===== config.mk =====
export PLATFORM = asap7
export DESIGN_NAME = note_hit_judge
export DESIGN_NICKNAME = d
export VERILOG_FILES = /design/src/rtl/guitar_pkg.sv /design/src/rtl/frame_tick_sync.sv /design/src/rtl/note_hit_judge.sv
export SDC_FILE = /design/constraint.sdc
export NUM_CORES = 1
export LEC_CHECK = 0
export BUFFER_PORTS_ARGS = -buffer_cell BUFx2_ASAP7_75t_R
export CAP_MARGIN = 20
export CORE_MARGIN = 2.5
export CORE_UTILIZATION = 50
export CORNER = BC
export CTS_CLUSTER_SIZE = 16
export DETAILED_ROUTE_END_ITERATION = 8
export GPL_TIMING_DRIVEN = 0
export PLACE_DENSITY = 0.81
export SLEW_MARGIN = 20
export SYNTH_ARGS = -nofsm -noshare
export SYNTH_HDL_FRONTEND = slang
export SYNTH_SLANG_ARGS = --single-unit

===== constraint.sdc =====
# times in ps, capacitances in fF
create_clock -name Clk -period 330 [get_ports Clk]
set_input_delay 16.5 -clock Clk [delete_from_list [all_inputs] [get_ports Clk]]
set_output_delay 16.5 -clock Clk [all_outputs]
set_load 3 [all_outputs]

===== src/rtl/guitar_pkg.sv =====
// Shared definitions for the note judging logic.
//   NUM_LANES     : number of note lanes (green, red, yellow, blue, orange)
//   LANE_KEY      : USB HID keycode assigned to each lane, index = lane
//   judge_state_t : judging FSM states
//   lane_sel_t    : result of decoding a keycode into a lane
//   key_lane()    : keycode -> {valid, lane}; valid=0 for non-lane keys
package guitar_pkg;

    localparam int NUM_LANES = 5;

    localparam logic [7:0] LANE_KEY [NUM_LANES] = '{8'h04, 8'h16, 8'h07, 8'h09, 8'h0A};

    typedef enum logic [1:0] {
        IDLE,
        JUDGE,
        SCAN
    } judge_state_t;

    typedef struct packed {
        logic       valid;
        logic [2:0] lane;
    } lane_sel_t;

    function automatic lane_sel_t key_lane(input logic [7:0] kc);
        lane_sel_t r;
        r = '0;
        for (int i = 0; i < NUM_LANES; i++) begin
            if (kc == LANE_KEY[i]) begin
                r.valid = 1'b1;
                r.lane  = 3'(i);
            end
        end
        return r;
    endfunction

endpackage


===== src/rtl/frame_tick_sync.sv =====
// Brings the VGA vertical sync into the Clk domain and turns its rising
// edge into a single-cycle tick.
//   Clk       in  : system clock
//   Reset_n   in  : async active-low reset
//   frame_clk in  : VGA_VS, asynchronous to Clk
//   tick      out : 1-cycle pulse, high 3 cycles after the frame_clk rise
module frame_tick_sync (
    input  logic Clk,
    input  logic Reset_n,
    input  logic frame_clk,
    output logic tick
);

    logic sync1;
    logic sync2;
    logic sync3;

    always_ff @(posedge Clk or negedge Reset_n) begin
        if (!Reset_n) begin
            sync1 <= 1'b0;
            sync2 <= 1'b0;
            sync3 <= 1'b0;
            tick  <= 1'b0;
        end else begin
            sync1 <= frame_clk;
            sync2 <= sync1;
            sync3 <= sync2;
            // Registered edge detect keeps tick glitch-free for the FSM.
            tick  <= sync2 & ~sync3;
        end
    end

endmodule


===== src/rtl/note_hit_judge.sv =====
// Judges lane key presses against falling notes and scans for notes that
// slipped past the strike line once per frame.
//   Clk        in  : system clock
//   Reset_n    in  : async active-low reset
//   keycode    in  : USB HID keycode, 0 = no key
//   frame_clk  in  : VGA_VS (async), rising edge starts a per-frame scan
//   note_valid in  : per-lane note present
//   note_y     in  : per-lane note centre y
//   hit_pulse  out : 1-cycle pulse per lane, note struck in the window
//   miss_pulse out : 1-cycle pulse per lane, note passed unhit or bad press
//   score      out : saturating score
//   combo      out : saturating consecutive-hit count
//   busy       out : FSM is judging or scanning
module note_hit_judge
    import guitar_pkg::*;
#(
    parameter int HIT_Y      = 400,
    parameter int WINDOW     = 16,
    parameter int HIT_POINTS = 10,
    parameter int COMBO_MAX  = 99,
    parameter int SCORE_MAX  = 9999
) (
    input  logic                          Clk,
    input  logic                          Reset_n,
    input  logic [7:0]                    keycode,
    input  logic                          frame_clk,
    input  logic [NUM_LANES-1:0]          note_valid,
    input  logic [NUM_LANES-1:0][9:0]     note_y,
    output logic [NUM_LANES-1:0]          hit_pulse,
    output logic [NUM_LANES-1:0]          miss_pulse,
    output logic [13:0]                   score,
    output logic [6:0]                    combo,
    output logic                          busy
);

    localparam logic signed [10:0] HIT_Y_S  = 11'(HIT_Y);
    localparam logic signed [10:0] WINDOW_S = 11'(WINDOW);
    localparam logic [9:0]         Y_HI     = 10'(HIT_Y + WINDOW);
    localparam logic [9:0]         Y_LO     = 10'(HIT_Y - WINDOW);

    judge_state_t         state;
    logic [2:0]           lane;
    logic [7:0]           kc_q;
    logic                 pend_v;
    logic [2:0]           pend_lane;
    logic                 tick_pend;
    logic [NUM_LANES-1:0] judged;

    logic                 tick;
    lane_sel_t            key_sel;
    logic                 press;
    logic [NUM_LANES-1:0] in_window;
    logic [NUM_LANES-1:0] past_line;
    logic [NUM_LANES-1:0] rearm;
    logic [14:0]          score_sum;
    logic [13:0]          score_next;
    logic [6:0]           combo_next;

    frame_tick_sync u_tick (
        .Clk       (Clk),
        .Reset_n   (Reset_n),
        .frame_clk (frame_clk),
        .tick      (tick)
    );

    assign busy = (state != IDLE);

    // A press is the first cycle a lane key appears; holding it does nothing.
    always_comb begin
        key_sel = key_lane(keycode);
        press   = key_sel.valid && (kc_q != keycode);
    end

    always_comb begin : lane_eval
        logic signed [10:0] dy;
        logic signed [10:0] ady;
        dy        = '0;
        ady       = '0;
        in_window = '0;
        past_line = '0;
        rearm     = '0;
        for (int i = 0; i < NUM_LANES; i++) begin
            dy           = signed'({1'b0, note_y[i]}) - HIT_Y_S;
            ady          = dy[10] ? -dy : dy;
            in_window[i] = (ady <= WINDOW_S);
            past_line[i] = (note_y[i] > Y_HI);
            rearm[i]     = !note_valid[i] || (note_y[i] < Y_LO);
        end
    end

    // Hit reward includes the combo before this hit; 15-bit sum cannot wrap.
    always_comb begin
        score_sum  = 15'(score) + 15'(HIT_POINTS) + 15'(combo);
        score_next = (score_sum > 15'(SCORE_MAX)) ? 14'(SCORE_MAX) : score_sum[13:0];
        combo_next = (combo >= 7'(COMBO_MAX)) ? 7'(COMBO_MAX) : combo + 7'd1;
    end

    always_ff @(posedge Clk or negedge Reset_n) begin
        if (!Reset_n) begin
            state      <= IDLE;
            lane       <= '0;
            kc_q       <= '0;
            pend_v     <= 1'b0;
            pend_lane  <= '0;
            tick_pend  <= 1'b0;
            judged     <= '0;
            hit_pulse  <= '0;
            miss_pulse <= '0;
            score      <= '0;
            combo      <= '0;
        end else begin
            kc_q       <= keycode;
            hit_pulse  <= '0;
            miss_pulse <= '0;
            // Re-arm first; any set below is a later assignment and wins.
            judged     <= judged & ~rearm;

            // Single press slot: a newer press overwrites an unserved one.
            if (press) begin
                pend_v    <= 1'b1;
                pend_lane <= key_sel.lane;
            end else if (state == IDLE && pend_v) begin
                pend_v <= 1'b0;
            end

            case (state)
                IDLE: begin
                    if (pend_v) begin
                        state <= JUDGE;
                        lane  <= pend_lane;
                        if (tick) tick_pend <= 1'b1;
                    end else if (tick || tick_pend) begin
                        state     <= SCAN;
                        lane      <= '0;
                        tick_pend <= 1'b0;
                    end
                end
                JUDGE: begin
                    if (note_valid[lane] && !judged[lane] && in_window[lane]) begin
                        hit_pulse[lane] <= 1'b1;
                        judged[lane]    <= 1'b1;
                        combo           <= combo_next;
                        score           <= score_next;
                    end else begin
                        miss_pulse[lane] <= 1'b1;
                        combo            <= '0;
                    end
                    if (tick || tick_pend) begin
                        state     <= SCAN;
                        lane      <= '0;
                        tick_pend <= 1'b0;
                    end else begin
                        state <= IDLE;
                    end
                end
                SCAN: begin
                    // Ticks arriving here are dropped; frames are far longer than a scan.
                    if (note_valid[lane] && !judged[lane] && past_line[lane]) begin
                        miss_pulse[lane] <= 1'b1;
                        judged[lane]     <= 1'b1;
                        combo            <= '0;
                    end
                    if (lane == 3'(NUM_LANES - 1)) begin
                        state <= IDLE;
                    end else begin
                        lane <= lane + 3'd1;
                    end
                end
                default: state <= IDLE;
            endcase
        end
    end

endmodule


==> out/results.ini, run 1 <==
[final_layout]
drive_gt1_share_pct = 41.68
fin_util_pct = 66.18
final_nets = 706
final_cells = 721
diodes = 0
syn2layout_area_growth_pct = 27.34
final_area_sq_um = 75.64
fill_cells = 589

[clock_tree]
clk_latency_ps = 45
cts_root_buffer = BUFx4
htreeDepth = 3
cts_buffers = 9
clockBufferDepth = 2
clock_sinks = 58
path_clk_slew_ps = 15
cts_tree = done

[timing]
timing.slew.headroom_pct = 33.48
finalWorstSetupSlack_ps = 27.86
fin_crit_sh_pct = 91.56
maxSlewViolCount = 0
hold_ws_ps = -2.020
grt_setup_unrepaired = no
setup_tns_ps = 0
setup_violations = 0
hold_violations = 1
max_freq_mhz = 3310
finClkSkew_ps = 2.601
worst_pin_slew_ps = 212.9
min_period_ps = 302.1

[power]
ir_drop_mv = 7.837
clkPwrFrac_pct = 16.3
power_mw = 1.229
p_int_uw = 724.8
swShare_pct = 41.03
p_switching_uw = 504.2
comb_power_share_pct = 57.4
p_leak_nw = 42.56
p_per_area_mw_per_mm2 = 16250
seqPwrFrac_pct = 26.4

[yosys]
synthesis.area_sq_um = 59.40
yosysSeqAreaShare_pct = 37.02
synthCells = 435
synth.distinct_cells = 46
ys.flop_type = DFFASRHQNx1
synth_warnings = 1
yosys-top-cells-area = DFFASRHQNx1, AO21x1, INVx1
synth_common_cells = INVx1, DFFASRHQNx1, AO21x1
ys_seq_elements = 58
synth_area_leader_cell = DFFASRHQNx1
syn_avg_cell_area_sq_um = 0.1365
yosysMostFrequentCell = INVx1
synth_top_area_share_pct = 37.02
synth-async-reset-ratio_pct = 100.0

[placed_design]
place_hpwl_microns = 1115
place_area_sq_um = 71.24
routabilityCongestion = 0.5599
portBuffers = 97
place_ws_ps = 33.29
numPlacedInstances = 667

[die]
die_w_microns = 15.90
io-pin-count = 98
coreArea_sq_um = 114.3
die_area_sq_um = 252.8
die_y_microns = 15.90
initial_utilization_pct = 51.97
row_count = 39

[setup_path]
required_ps = 371
worst_setup_path_end_kind = flop
crit_fanout = 10
start_kind = flop
criticalPathCategory = flop to flop
arrival_ps = 343

[global_routing]
grt_pass1_wl_microns = 2175
grt_max_degree = 59
overflow = 0
grt_usage_pct = 6.680
grt_pass1_vias = 4599

[detailed_routing]
drc_errors = 0
final_antenna_net_count = 0
wl_microns = 1410
post_drt_via_cell_ratio = 6.535
dr.pass1.iters = 3
num_vias = 4712
drtIter0Drc = 104
avgRoutedWirePerCell_microns = 1.956

[worst_hold_path]
hold_class = primary input to async pin

[run_status]
violations = hold timing
status = finished with violations

[run]
maxCapViolations = 0

==> worst paths after layout <==
check | from | end | slack, ps | cells past startpoint
worst max register to register | combo[0] | score[3] | 28 | 10
worst min register to register | u_tick.sync1 | u_tick.sync2 | 32 | 1
max in group asynchronous | Reset_n | u_tick.sync2 | 280 | 1
worst max-delay path | combo[0] | score[3] | 28 | 10
worst min-delay path | Reset_n | score[9] | -2 | 1
min in group Clk | keycode[1] | kc_q[1] | 2 | 3
==> area by class of cell <==
type / count / area [sq um] / area share [%]
Multi-Input combinational cell: 292 / 32.47 / 42.93
Sequential cell: 58 / 21.99 / 29.07
Timing Repair Buffer: 136 / 9.914 / 13.11
Inverter: 64 / 2.799 / 3.701
Tie cell: 58 / 2.537 / 3.354
Tap cell: 78 / 2.274 / 3.007
Buffer: 20 / 2.100 / 2.776
Clock buffer: 13 / 1.414 / 1.870
Clock inverter: 2 / 0.1458 / 0.1928
==> layout by cell type, fill, tap and decap left out, types with 4 or more instances in the layout <==
master,count
BUFx2,146
INVx1,64
DFFASRHQNx1,58
TIEHIx1,58
AO21x1,34
NAND2x1,26
NOR2x1,24
OR3x1,20
AND3x1,20
AND2x2,18
OR2x2,16
XNOR2x2,14
XOR2x2,12
OR4x1,11
OA21x2,10
AO32x1,10
OR5x1,9
OAI21x1,9
BUFx4,9
OA211x2,7
BUFx4f,6
AOI21x1,6
BUFx6f,5
AND4x1,4
NOR3x1,4
XNOR2x1,4
AOI221x1,4
==> sequential cells by signal, indices dropped and copies added, names as in the netlist <==
signal / cells
u_tick.sync2: 1
state: 2
judged: 5
lane: 3
score: 14
u_tick.tick: 1
kc_q: 8
miss_pulse: 5
pend_lane: 3
hit_pulse: 5
u_tick.sync1: 1
tick_pend: 1
pend_v: 1
combo: 7
u_tick.sync3: 1
==> cells by family (layout without fill, tap and decap cells) <==
logic type	Yosys count	after routing	synth area share, %
XOR/XNOR	31	31	8.493
buffers and inverters	84	235	8.247
AO/OA/AOI/OAI	102	102	20.81
AND/OR/NAND/NOR	157	157	24.79
adder cells (fa/ha/maj)	2	2	0.5646
other	1	58	0.07364
flip-flops	58	58	37.02
==> metal layers <==
layer | up-vias | wire length, microns | GRT usage [%]
M1 | 1836 | - | -
M2 | 2517 | 422 | 11.66
M3 | 279 | 722 | 14.32
M4 | 80 | 149 | 2.767
M5 | 0 | 117 | 3.809
M6 | 0 | 0 | 0
M7 | - | 0 | 0
==> power by group through the flow <==
| stage | combinational, mW | sequential, mW | clock [mW] |
|---|---|---|---|
| floorplan | 0.584 | 0.323 | 0 |
| global placement | 0.687 | 0.329 | 0 |
| detailed placement | 0.694 | 0.329 | 0 |
| CTS | 0.705 | 0.324 | 0.202 |
| global route | 0.734 | 0.328 | 0.212 |
| finish | 0.705 | 0.324 | 0.200 |
==> what timing repair did <==
action	in CTS	in global routing
hold buffers	37	2
gates resized for setup	0	0
setup buffers	0	0
hold endpoints to repair	15	1
==> worst max-delay path, cell delays in order, from the launching register on <==
cell and delay [ps]:
DFFASRHQNx1 57, OR2x2 28, OR2x2 20, FAx1 23, AO21x2 21, AND4x1 28, NOR3x1 16, OR5x1 31
AO32x1 26, BUFx6f 19, AO221x2 25
(Power assumes the default switching activity.)
==> inputs of run 2 (changes only) <==
==> constraint.sdc (replaced) <==
# times in ps, capacitances in fF
create_clock -name Clk -period 330 [get_ports Clk]
set_input_delay 49.5 -clock Clk [delete_from_list [all_inputs] [get_ports Clk]]
set_output_delay 49.5 -clock Clk [all_outputs]
set_load 3 [all_outputs]
==> out/results.ini, run 2 (synthesis gave the netlist of run 1 again) <==
[timing]
finClkSkew_ps = 2.529
max_freq_mhz = 3311
min_period_ps = 302.0
setup_tns_ps = 0
hold_violations = 0
grt_setup_unrepaired = no
worst_pin_slew_ps = 214.4
fin_crit_sh_pct = 91.52
setup_violations = 0
maxSlewViolCount = 0
timing.slew.headroom_pct = 33.00

[worst_hold_path]
hold_class = primary input to flop

[global_routing]
grt_usage_pct = 6.492
grt_max_degree = 59
grt_pass1_vias = 4456
grt_pass1_wl_microns = 2109
overflow = 0

[detailed_routing]
wl_microns = 1363
num_vias = 4511
post_drt_via_cell_ratio = 6.595
wl_m3_microns = 675
avgRoutedWirePerCell_microns = 1.993
final_antenna_net_count = 0
drtIter0Drc = 114
dr.pass1.iters = 4
m2_length_microns = 411
drc_errors = 0
wl_m4_microns = 144

[power]
swShare_pct = 41.03
power_mw = 1.216
p_leak_nw = 40.92
ir_drop_mv = 7.798
p_per_area_mw_per_mm2 = 16680
p_switching_uw = 499.1
clkPwrFrac_pct = 16.4
p_int_uw = 717.3
seqPwrFrac_pct = 26.6
comb_power_share_pct = 56.9

[setup_path]
max_stage_delay_ps = 57
cp_common_cell = OR2x2
worst_setup_path_end_kind = flop
criticalPathCategory = flop to flop
path_delay_family = simple AND/OR/NAND/NOR gates
arrival_ps = 343
r2r_slack_ps = 28
cp.buffers_inverters = 1
crit_fanout = 10
path_cells = OR2x2 -> OR2x2 -> FAx1 -> AO21x2 -> AND4x1 -> NOR3x1 -> OR5x1 -> AO32x1 -> BUFx6f -> AO221x2
required_ps = 371
start_kind = flop
slowest_stage = DFFASRHQNx1

[die]
die_w_microns = 15.90
io-pin-count = 98
coreArea_sq_um = 114.3
row_count = 39
die_y_microns = 15.90
initial_utilization_pct = 51.97
die_area_sq_um = 252.8

[clock_tree]
ctsResizeCount = 0
clk_latency_ps = 45
htreeDepth = 3
cts_root_buffer = BUFx4
cts_tree = done
path_clk_slew_ps = 15
clockBufferDepth = 2
cts_buffers = 9
clock_sinks = 58

[final_layout]
largestRegisters = score: 14 flops, kc_q: 8 flops, combo: 7 flops
regMostFlops = score
seqCellArea_sq_um = 21.99
multi_input_area_sq_um = 32.47
layout_commonest_cell = BUFx2
drive_gt1_share_pct = 38.12
largest_register_ff_count = 14
syn2layout_area_growth_pct = 22.80
final_nets = 669
fill_cells = 597
final_area_sq_um = 72.94
final_cell_mix = BUFx2, INVx1, DFFASRHQNx1, TIEHIx1, AO21x1
diodes = 0

[placed_design]
place_area_sq_um = 71.24
routabilityCongestion = 0.5599
portBuffers = 97
place_hpwl_microns = 1115

[run]
maxCapViolations = 0

[run_status]
status = completed

-- run 2: cell types whose count changed in the layout (fill, tap and decap cells not counted), sizes merged --
| cell | delta |
|---|---|
| BUF | -37 |
-- run 2: final cells by class --
class	count	area share (%)
plain buffers	20	2.878
multi-input cells	292	44.51
inverters	64	3.838
repair buffers	99	9.894
flip-flops and latches	58	30.14
tie cells	58	3.478
clock inverters	2	0.1999
clock buffers	13	1.939
well taps	78	3.118
-- run 2: what timing repair did --
| item | 4_1_cts | 5_1_grt |
|---|---|---|
| endpoints found under the hold margin | 0 | 2 |
| setup buffers | 0 | 0 |
| endpoints found under the setup margin | 0 | 0 |
| hold buffers | 0 | 2 |
-- run 2: metrics by stage --
step                utilization [%]  hold slack (ps)  cells  setup slack, ps
finish                        63.82            3.545    684            28.00
global route                  63.82            1.375    684            21.46
CTS                           63.69           0.8498    682            31.74
detailed placement            62.33            32.13    667            33.29
global placement              62.33            32.02    667            36.87
floorplan                         -            30.83    492            51.94
-- run 2: final timing paths --
kind                       depth (start not counted)           end         start
max                                               10      score[3]      combo[0]
min                                                1       kc_q[7]    keycode[7]
max reg2reg                                       10      score[3]      combo[0]
min reg2reg                                        1  u_tick.sync2  u_tick.sync1
max in group asynchronous                          1  u_tick.sync2       Reset_n
min in group asynchronous                          1      score[9]       Reset_n
-- run 2: routing by layer --
| metal | up-vias | track usage, % | part of all wire, % |
|---|---|---|---|
| M1 | 1763 | - | - |
| M2 | 2413 | 11.45 | 30 |
| M3 | 253 | 13.31 | 50 |
| M4 | 82 | 2.767 | 11 |
| M5 | 0 | 4.305 | 9.6 |
| M6 | 0 | 0 | 0 |
| M7 | - | 0 | 0 |
-- run 2: power by group through the flow --
stage	registers (mW)	clock network, mW	logic (mW)
floorplan	0.323	0	0.584
global placement	0.329	0	0.687
detailed placement	0.329	0	0.694
CTS	0.324	0.202	0.696
global route	0.328	0.213	0.723
finish	0.324	0.200	0.693
